File: config.mk
export PLATFORM = asap7
export DESIGN_NAME = ram_arb_flat
export DESIGN_NICKNAME = d
export VERILOG_FILES = /design/src/rtl/ram_arb_pkg.sv /design/src/rtl/ram_arb_if.sv /design/src/rtl/ram_arb.sv /design/src/flat_wrapper.sv
export SDC_FILE = /design/constraint.sdc
export NUM_CORES = 1
export LEC_CHECK = 0
export BUFFER_PORTS_ARGS = -buffer_cell BUFx2_ASAP7_75t_R
export CORE_AREA = 1 1 9.2 9.4
export CORNER = TC
export CTS_CLUSTER_SIZE = 25
export DETAILED_ROUTE_END_ITERATION = 8
export DIE_AREA = 0 0 10.2 10.4
export PLACE_DENSITY = 0.95
export SYNTH_ARGS = -nofsm -noshare
export SYNTH_HDL_FRONTEND = slang
export SYNTH_SLANG_ARGS = --single-unit
File: constraint.sdc
# times in ps, capacitances in fF
create_clock -name clk -period 570 [get_ports clk]
set_clock_uncertainty 15 [all_clocks]
set_input_delay 114 -clock clk [delete_from_list [all_inputs] [get_ports clk]]
set_output_delay 114 -clock clk [all_outputs]
set_load 3 [all_outputs]
File: src/rtl/ram_arb_pkg.sv
// Shared types and constants for the two-requester RAM arbiter.
package ram_arb_pkg;

  // Which requester a pending read response belongs to.
  typedef enum logic {
    OWN_M0 = 1'b0,
    OWN_M1 = 1'b1
  } owner_e;

  // Default bound on how long the loader (m1) may be starved by the core (m0).
  localparam int MAX_WAIT_DEFAULT = 8;

  // Width of the starvation counter; MAX_WAIT must fit in it (1..255).
  localparam int WAIT_CNT_W = 8;

endpackage

File: src/rtl/ram_arb_if.sv
// One requester's access port: request/handshake plus read response.
interface ram_arb_if #(
  parameter int XLEN         = 32,
  parameter int RAM_ADDR_LEN = 14
);

  logic                    req;
  logic [XLEN/8-1:0]       we;
  logic [RAM_ADDR_LEN-1:0] addr;
  logic [XLEN-1:0]         wdata;
  logic                    gnt;
  logic                    rvalid;
  logic [XLEN-1:0]         rdata;

  // Requester side.
  modport master (
    output req, we, addr, wdata,
    input  gnt, rvalid, rdata
  );

  // Arbiter side.
  modport slave (
    input  req, we, addr, wdata,
    output gnt, rvalid, rdata
  );

endinterface

File: src/rtl/ram_arb.sv
// Arbitrates the core data port (m0) and the UART loader (m1) onto a
// single-port RAM. m0 normally wins; m1 is guaranteed access after MAX_WAIT
// stalled cycles, and gets exclusive access while lock is high. Read data
// returns one cycle after the grant, routed by a registered owner tag.
module ram_arb
  import ram_arb_pkg::*;
#(
  parameter int XLEN         = 32,
  parameter int RAM_ADDR_LEN = 14,
  parameter int MAX_WAIT     = MAX_WAIT_DEFAULT
) (
  input  logic                    clk,
  input  logic                    rstb,
  input  logic                    lock,
  ram_arb_if.slave                m0,
  ram_arb_if.slave                m1,
  output logic                    ram_en,
  output logic [XLEN/8-1:0]       ram_we,
  output logic [RAM_ADDR_LEN-1:0] ram_addr,
  output logic [XLEN-1:0]         ram_wdata,
  input  logic [XLEN-1:0]         ram_rdata
);

  localparam logic [WAIT_CNT_W-1:0] MAX_WAIT_CNT = WAIT_CNT_W'(MAX_WAIT);

  logic                  m0_gnt;
  logic                  m1_gnt;
  logic                  m0_rvalid;
  logic                  m1_rvalid;

  logic [WAIT_CNT_W-1:0] wait_cnt_q, wait_cnt_d;
  logic                  pending_q,  pending_d;
  owner_e                owner_q,    owner_d;

  // Grant selection: combinational from requests, lock and the wait counter.
  always_comb begin
    // NOTE: every output of a combinational block gets a default first, so no
    // path through the ifs can leave it unassigned and infer a latch.
    m0_gnt = 1'b0;
    m1_gnt = 1'b0;
    // Reset is asynchronous, so the grant is gated directly by rstb rather
    // than waiting for a clock edge to suppress it.
    if (rstb) begin
      if (lock) begin
        m1_gnt = m1.req;
      end else if ((wait_cnt_q == MAX_WAIT_CNT) && m1.req) begin
        m1_gnt = 1'b1;
      end else if (m0.req) begin
        m0_gnt = 1'b1;
      end else if (m1.req) begin
        m1_gnt = 1'b1;
      end
    end
  end

  // RAM port A mux: command fields follow the granted requester.
  always_comb begin
    ram_en    = m0_gnt | m1_gnt;
    ram_we    = '0;
    ram_addr  = m0.addr;
    ram_wdata = m0.wdata;
    if (m1_gnt) begin
      ram_we    = m1.we;
      ram_addr  = m1.addr;
      ram_wdata = m1.wdata;
    end else if (m0_gnt) begin
      ram_we = m0.we;
    end
  end

  // Next state: starvation counter and the one-deep read response tag.
  always_comb begin
    wait_cnt_d = wait_cnt_q;
    if (lock || !m1.req || m1_gnt) begin
      wait_cnt_d = '0;
    end else if (wait_cnt_q < MAX_WAIT_CNT) begin
      wait_cnt_d = wait_cnt_q + 1'b1;
    end

    // A new tag is captured every cycle, which keeps back-to-back reads of
    // mixed ownership aligned with the data the RAM returns.
    pending_d = ram_en && (ram_we == '0);
    owner_d   = m1_gnt ? OWN_M1 : OWN_M0;
  end

  // State registers; reset drops any in-flight read response.
  always_ff @(posedge clk or negedge rstb) begin
    if (!rstb) begin
      wait_cnt_q <= '0;
      pending_q  <= 1'b0;
      owner_q    <= OWN_M0;
    end else begin
      // NOTE: non-blocking assignments here so every flop samples the values
      // from before the edge, independent of statement order.
      wait_cnt_q <= wait_cnt_d;
      pending_q  <= pending_d;
      owner_q    <= owner_d;
    end
  end

  // Response routing: only the tagged owner sees valid data, the other gets 0.
  always_comb begin
    m0_rvalid = pending_q && (owner_q == OWN_M0);
    m1_rvalid = pending_q && (owner_q == OWN_M1);
  end

  assign m0.gnt    = m0_gnt;
  assign m1.gnt    = m1_gnt;
  assign m0.rvalid = m0_rvalid;
  assign m1.rvalid = m1_rvalid;
  assign m0.rdata  = m0_rvalid ? ram_rdata : '0;
  assign m1.rdata  = m1_rvalid ? ram_rdata : '0;

endmodule

File: src/flat_wrapper.sv
// flat-port wrapper written by rule: the top's interface ports become plain ports
module ram_arb_flat import ram_arb_pkg::*;
#(
  parameter int XLEN         = 32,
  parameter int RAM_ADDR_LEN = 14,
  parameter int MAX_WAIT     = MAX_WAIT_DEFAULT
)
  (clk, rstb, lock, ram_en, ram_we, ram_addr, ram_wdata, ram_rdata, m0_req, m0_we, m0_addr, m0_wdata, m0_gnt, m0_rvalid, m0_rdata, m1_req, m1_we, m1_addr, m1_wdata, m1_gnt, m1_rvalid, m1_rdata);
  ram_arb_if #(.XLEN(XLEN), .RAM_ADDR_LEN(RAM_ADDR_LEN)) m0_i ();
  ram_arb_if #(.XLEN(XLEN), .RAM_ADDR_LEN(RAM_ADDR_LEN)) m1_i ();
  input  logic clk;
  input  logic rstb;
  input  logic lock;
  output logic ram_en;
  output logic [XLEN/8-1:0] ram_we;
  output logic [RAM_ADDR_LEN-1:0] ram_addr;
  output logic [XLEN-1:0] ram_wdata;
  input  logic [XLEN-1:0] ram_rdata;
  input wire logic [$bits(m0_i.req)-1:0] m0_req;
  input wire logic [$bits(m0_i.we)-1:0] m0_we;
  input wire logic [$bits(m0_i.addr)-1:0] m0_addr;
  input wire logic [$bits(m0_i.wdata)-1:0] m0_wdata;
  output wire logic [$bits(m0_i.gnt)-1:0] m0_gnt;
  output wire logic [$bits(m0_i.rvalid)-1:0] m0_rvalid;
  output wire logic [$bits(m0_i.rdata)-1:0] m0_rdata;
  input wire logic [$bits(m1_i.req)-1:0] m1_req;
  input wire logic [$bits(m1_i.we)-1:0] m1_we;
  input wire logic [$bits(m1_i.addr)-1:0] m1_addr;
  input wire logic [$bits(m1_i.wdata)-1:0] m1_wdata;
  output wire logic [$bits(m1_i.gnt)-1:0] m1_gnt;
  output wire logic [$bits(m1_i.rvalid)-1:0] m1_rvalid;
  output wire logic [$bits(m1_i.rdata)-1:0] m1_rdata;
  assign m0_i.req = m0_req;
  assign m0_i.we = m0_we;
  assign m0_i.addr = m0_addr;
  assign m0_i.wdata = m0_wdata;
  assign m0_gnt = m0_i.gnt;
  assign m0_rvalid = m0_i.rvalid;
  assign m0_rdata = m0_i.rdata;
  assign m1_i.req = m1_req;
  assign m1_i.we = m1_we;
  assign m1_i.addr = m1_addr;
  assign m1_i.wdata = m1_wdata;
  assign m1_gnt = m1_i.gnt;
  assign m1_rvalid = m1_i.rvalid;
  assign m1_rdata = m1_i.rdata;
  ram_arb #(.XLEN(XLEN), .RAM_ADDR_LEN(RAM_ADDR_LEN), .MAX_WAIT(MAX_WAIT)) u_core (.clk(clk), .rstb(rstb), .lock(lock), .m0(m0_i), .m1(m1_i), .ram_en(ram_en), .ram_we(ram_we), .ram_addr(ram_addr), .ram_wdata(ram_wdata), .ram_rdata(ram_rdata));
endmodule
==> run summary, run 1 <==
Result of the run: complete, no violations
Clock transition at the register clock pins on the worst setup and hold paths after CTS: 19 ps
Die Width: 10.2 µm
Crit path time final: 500 ps
Max-slew violations: 0
Clock Sinks: 10
Via count: 3235
Initial drt markers: 135
FF-to-FF setup slack: 251 ps
Category of the critical setup timing path: flip-flop to primary output
Arrival time at the worst endpoint: 371 ps
FILL cells: 346
Share of synthesized cell area in and, or, nand and nor gates: 0.492
Fraction of M2 tracks used by global routing: 0.197
Number of diodes: 0
Ratio of cells with drive above 1 in the final layout: 0.819
Commonest cells in the synthesized netlist: AND2x2_ASAP7_75t_R (81), AO21x2_ASAP7_75t_R (44), AND3x1_ASAP7_75t_R (32)
Input/output buffers: 255
Data required time at the worst endpoint: 441 ps
GRT Total Usage: 0.112
Largest net degree at the start of global routing: 48
Distinct cell type count after synthesis: 28
RD Place Congestion: 0.593
Yosys warning total: 1
Final critical-path setup slack: 69.6 ps
Core box area: 66.0 µm²
Pwr per Cell Area: 2370 nW/µm²
Area delta synth->final: 80.7%
Syn_area_per_cell: 0.105 µm²
Max cap viols: 0
Final Cycle Share: 0.878
Final Hold Fails: 0
Number of setup violations in the final report: 0
Remaining antenna violation count after routing: 0
Number of vias per cell: 5.98
Vias in the first global route: 3321
Remaining DRCs: 0
Post-synthesis async set-or-reset flop share: 1.00
HPWL after detailed placement: 915 µm
Deepest clock path buffer count: 2
First-pass GRT wire length: 1.55 mm
Worst slew margin relative to its limit: 0.352
Die footprint: 106 µm²
Clock buffers created by TritonCTS: 3
Worst Tran Pin Value: 207 ps
Resize count post-CTS: 0
Main combinational cell family by area after synthesis: simple AND/OR/NAND/NOR gates
Clk Latency, worst-skew pair: 39 ps
Worst Setup End Kind: primary output
Total Wirelength: 1.02 mm
GR Layer Usage M4: 0.0570
Routed wirelength normalized by instance count: 1.89 µm
Number of instances in the synthesized netlist: 231
Area occupied by multi-input gates: 18.1 µm²
Remaining global-route overflow: 0
Area taken by flip-flops and latches: 3.79 µm²
Pleak: 43.7 nW
Ports placed on the boundary: 256
Hold_buf cts: 0
Leading post-synthesis cells by cell area: AND2x2_ASAP7_75t_R (29%), AO21x2_ASAP7_75t_R (19%), DFFASRHQNx1_ASAP7_75t_R (16%)
Root buffer cell: BUFx2_ASAP7_75t_R
RSZ-0062 raised after global routing: no
Most used standard cell by instance count after synthesis: AND2x2_ASAP7_75t_R
Peak VDD IR: 580 µV
Timing-limited maximum frequency: 2000 MHz
1st-pass router iterations: 3
Worst setup slack after placement: 89.7 ps
Post-synthesis share of cell area spent on full adders, half adders and majority gates: 0
Vertical die dimension: 10.4 µm
Floorplan row count: 30
Worst hold margin: 44.2 ps
Synthesized area: 24.2 µm²
#FFs+latches synth: 10
Most area-hungry cell type in the Yosys netlist: AND2x2_ASAP7_75t_R
M3 Track Usage GR: 0.233
Ys flop type: DFFASRHQNx1_ASAP7_75t_R
Area fraction in compound gates after synthesis: 0.248
Busiest layer in global routing: M3
Synthesized-area fraction occupied by xor and xnor cells: 0.00662
Launching element type of the critical path: flip-flop
CTS tree: built
Critical-path maximum fanout: 21
Total negative slack: 0 ps
Seq/Total Area, Yosys: 0.156
Share of the synthesized area in the top cell type: 0.292
Buffers inserted during post-CTS setup optimization: 0
Hold/Removal Path Class: flip-flop to flip-flop
H-Tree Depth: 1
Effective utilization at floorplan: 0.367
Final net count: 619
metal layers:
| metal | part of all wire | routed length, µm | vias to the layer above |
|---|---|---|---|
| M7 | 0 | 0 | - |
| M6 | 0 | 0 | 0 |
| M5 | 0.12 | 124 | 0 |
| M4 | 0.17 | 169 | 158 |
| M3 | 0.45 | 463 | 345 |
| M2 | 0.26 | 265 | 1473 |
| M1 | - | - | 1259 |
power by group:
part	switching, mW	internal (mW)	leakage, nW	total, mW
clock network	0.00663	0.0112	0.443	0.0178
logic	0.0348	0.0379	41.8	0.0728
registers	0.000487	0.0125	1.45	0.0130
flip-flops by register name, summed over array words and instances, names as in the netlist:
register and count:
u_core.wait_cnt_q 8, u_core.pending_q 1, u_core.owner_q 1
worst paths after layout:
check                                                      start                                to  cells after the start
worst max-delay path            u_core.wait_cnt_q[4]$_DFFE_PN0P_                     ram_wdata[20]                      8
worst min-delay path            u_core.wait_cnt_q[6]$_DFFE_PN0P_  u_core.wait_cnt_q[6]$_DFFE_PN0P_                      1
worst max register to register  u_core.wait_cnt_q[4]$_DFFE_PN0P_  u_core.wait_cnt_q[2]$_DFFE_PN0P_                      6
worst min register to register  u_core.wait_cnt_q[6]$_DFFE_PN0P_  u_core.wait_cnt_q[6]$_DFFE_PN0P_                      1
max in group asynchronous                                   rstb  u_core.wait_cnt_q[0]$_DFFE_PN0P_                      1
min in group asynchronous                                   rstb  u_core.wait_cnt_q[4]$_DFFE_PN0P_                      1
kinds of logic after synthesis:
kind of cell,count (synthesis)
buffers and inverters,31
XOR/XNOR,1
AND/OR/NAND/NOR,132
flip-flops,10
other,1
AO/OA/AOI/OAI,56
placed cells by master, fill, tap and decap left out, drive strengths merged:
master,n
NAND2,2
AND2,81
INV,9
XNOR2,1
OR3,2
AO21,46
NOR3,1
AND5,2
AND3,32
AO22,2
DFFASRHQN,10
AOI211,1
OR2,2
AOI22,3
BUF,263
TIEHI,10
AND4,2
OR4,1
OAI21,2
AOI21,2
NOR2,7
worst max-delay path: stages (launching register included):
cell	delay, ps
DFFASRHQNx1_ASAP7_75t_R	64
AND4x1_ASAP7_75t_R	44
AND5x2_ASAP7_75t_R	48
OAI21x1_ASAP7_75t_R	16
INVx2_ASAP7_75t_R	41
BUFx3_ASAP7_75t_R	47
AND2x2_ASAP7_75t_R	28
AO21x2_ASAP7_75t_R	16
BUFx2_ASAP7_75t_R	24
layout make-up:
| cell class | count | area share |
|---|---|---|
| Sequential cell | 10 | 0.0866 |
| Clock buffer | 4 | 0.00899 |
| Tie cell | 10 | 0.00999 |
| Timing Repair Buffer | 259 | 0.432 |
| Tap cell | 60 | 0.0399 |
| Multi-Input combinational cell | 189 | 0.413 |
| Inverter | 9 | 0.00932 |
metrics by stage:
stage | power [mW] | std cells | util | cell area (µm²)
after global routing | 0.107 | 541 | 0.663 | 43.8
after detailed placement | 0.0863 | 537 | 0.657 | 43.4
after CTS | 0.104 | 541 | 0.663 | 43.8
after global placement | 0.0852 | 537 | 0.657 | 43.4
final | 0.104 | 541 | 0.663 | 43.8
after floorplan | 0.0540 | 240 | - | 24.6
Note: power is estimated with default switching activity, not from simulation.
==> inputs of run 2 (changes only) <==
Settings changed: CORE_AREA 1 1 9.2 9.4 to 1 1 8.5 10.2, DIE_AREA 0 0 10.2 10.4 to 0 0 9.5 11.2, GPL_TIMING_DRIVEN set to 1.
==> run 2 against run 1 <==
Worst hold slack about the same. Flip-flop and latch count stayed put. Maximum frequency increased by 0.13%. Largest power group unchanged.
==> run summary, run 2 (synthesized netlist as in run 1, its figures left out) <==
Data required time at the worst endpoint: 441 ps (about the same)
Category of the critical setup timing path: flip-flop to primary output
Critical-path maximum fanout: 34 (+62%)
Initial drt markers: 42 (-69%)
Number of vias per cell: 5.73 (-4.2%)
1st-pass router iterations: 4 (+1)
GRT Total Usage: 0.108 (-0.00430)
Pwr per Cell Area: 2350 nW/µm² (-0.53%)
Total negative slack: 0 ps (unchanged)
Effective utilization at floorplan: 0.365 (-0.00193)
Die Width: 9.50 µm (-6.9%)
Final net count: 618 (-0.16%)
Largest register FFs: 8 (unchanged)
Number of non-filler instances in the completed layout: 546 (+0.92%)
Final Hold Fails: 0 (unchanged)
Via count: 3129 (-3.3%)
Vias in the first global route: 3222 (-3.0%)
Sum of M4 wire segment lengths after detailed routing: 162 µm (-4.1%)
Vertical die dimension: 11.2 µm (+7.7%)
Root buffer cell: BUFx2_ASAP7_75t_R
Worst slew margin relative to its limit: 0.348 (-0.00403)
Die footprint: 106 µm² (+0.30%)
Resize count post-CTS: 0 (unchanged)
First-pass GRT wire length: 1.48 mm (-4.4%)
Stage delay of the slowest cell on the critical path: 64 ps (about the same)
Floorplan row count: 33 (+10%)
Result of the run: complete, no violations
Number of diodes: 0 (unchanged)
Max cap viols: 0 (unchanged)
Ratio of cells with drive above 1 in the final layout: 0.819 (about the same)
CTS tree: built
Largest net degree at the start of global routing: 48 (unchanged)
Commonest cells after routing, fill and taps aside: BUFx2_ASAP7_75t_R (258), AND2x2_ASAP7_75t_R (81), AO21x2_ASAP7_75t_R (44)
Wire length on M3: 421 µm (-9.1%)
Most frequent standard cell in the layout excluding fill and tap cells: BUFx2_ASAP7_75t_R
Timing-limited maximum frequency: 2000 MHz (+0.13%)
Sequence of cells on the critical path: AND4x1, AND5x2, OAI21x1, INVx2, BUFx6f, AND2x2, AO21x2, BUFx2
Crit path time final: 500 ps (-0.642 ps)
Peak VDD IR: 592 µV (+2.2%)
Number of placed instances, taps included: 542 (+0.93%)
Clock buffers created by TritonCTS: 3 (unchanged)
Area delta synth->final: 81.3%
Ports placed on the boundary: 256 (unchanged)
Number of setup violations in the final report: 0 (unchanged)
Final Cycle Share: 0.877 (-0.00113)
Pleak: 43.7 nW (unchanged)
Remaining global-route overflow: 0 (unchanged)
Hold_buf cts: 0 (unchanged)
Clock Sinks: 10 (unchanged)
Launching element type of the critical path: flip-flop
Registers with the most flip-flops: u_core.wait_cnt_q (8), u_core.owner_q (1), u_core.pending_q (1)
Arrival time at the worst endpoint: 371 ps (about the same)
Routed wirelength normalized by instance count: 1.84 µm (-2.9%)
RSZ-0062 raised after global routing: no
Worst Setup End Kind: primary output
H-Tree Depth: 1 (unchanged)
Clk Latency, worst-skew pair: 39 ps (about the same)
Input/output buffers: 255 (unchanged)
Remaining DRCs: 0 (unchanged)
Routed M2 length: 269 µm (+1.5%)
Hold/Removal Path Class: flip-flop to flip-flop
Final core occ: 0.662 (-0.00130)
Remaining antenna violation count after routing: 0 (unchanged)
Deepest clock path buffer count: 2 (unchanged)
Buffers inserted during post-CTS setup optimization: 0 (unchanged)
Worst Tran Pin Value: 209 ps (+1.29 ps)
Clock transition at the register clock pins on the worst setup and hold paths after CTS: 20 ps (about the same)
Cell area reported after detailed placement: 43.6 µm² (+0.34%)
RD Place Congestion: 0.584 (-1.6%)
Max-slew violations: 0 (unchanged)
FILL cells: 350 (+1.2%)
HPWL after detailed placement: 894 µm (-2.2%)
Core box area: 66.4 µm² (+0.53%)
Final cell area excluding filler cells: 43.9 µm² (+0.33%)
Slowest-stage cell, CP: DFFASRHQNx1_ASAP7_75t_R
Register with the most flip-flops: u_core.wait_cnt_q
Total Wirelength: 1.00 mm (-2.1%)
Power, Total: 103 µW (-0.20%)
## run 2: cell types whose count changed in the layout (fill, tap and decap cells not counted), sizes merged
cell,change
BUF,-1
## run 2: power by group
group	switching [mW]	leakage, nW	total, mW	internal [mW]
registers	0.000546	1.45	0.0131	0.0125
logic	0.0343	41.8	0.0722	0.0379
clock network	0.00694	0.443	0.0182	0.0112
## run 2: path summary, 6_finish.rpt
| path | startpoint | end | slack, ps | cells after the start |
|---|---|---|---|---|
| worst max-delay path | u_core.wait_cnt_q[7]$_DFFE_PN0P_ | ram_wdata[19] | 70 | 8 |
| worst max register to register | u_core.wait_cnt_q[7]$_DFFE_PN0P_ | u_core.wait_cnt_q[2]$_DFFE_PN0P_ | 253 | 6 |
| worst min-delay path | u_core.wait_cnt_q[4]$_DFFE_PN0P_ | u_core.wait_cnt_q[4]$_DFFE_PN0P_ | 44 | 1 |
| max in group asynchronous | rstb | u_core.wait_cnt_q[3]$_DFFE_PN0P_ | 465 | 1 |
| min in group asynchronous | rstb | u_core.pending_q$_DFF_PN0_ | 56 | 1 |
| worst min register to register | u_core.wait_cnt_q[4]$_DFFE_PN0P_ | u_core.wait_cnt_q[4]$_DFFE_PN0P_ | 44 | 1 |
## run 2: area by class of cell
cell class                 count  area [µm²]  share of cell area
timing repair buffer         258        18.9               0.430
tap                           66        1.92              0.0438
multi-input combinational    189        18.1               0.411
clock buffer                   4       0.394             0.00896
tie                           10       0.437             0.00995
inverter                       9       0.408             0.00929
sequential                    10        3.79              0.0863
## run 2: routing by layer
metal | global-route usage | part of all wire | vias to the layer above
M5 | 0.0761 | 0.15 | 0
M7 | 0 | 0 | -
M4 | 0.0567 | 0.16 | 155
M6 | 0 | 0 | 0
M1 | - | - | 1257
M2 | 0.189 | 0.27 | 1396
M3 | 0.210 | 0.42 | 321
## run 2: worst max-delay path: cells and delay by family, from the launching register on
family                 cells  cell delay (ps)
AND/OR/NAND/NOR            3              121
AO/OA/AOI/OAI              2               31
flip-flops                 1               64
buffers and inverters      3              101
## run 2: metrics by stage
step | hold slack, ps | worst slack (ps)
6_report | 44.2 | 70.2
3_5_place_dp | 45.2 | 94.8
2_1_floorplan | 41.0 | 183
5_1_grt | 46.9 | 62.4
4_1_cts | 44.9 | 75.7
3_3_place_gp | 44.2 | 98.9
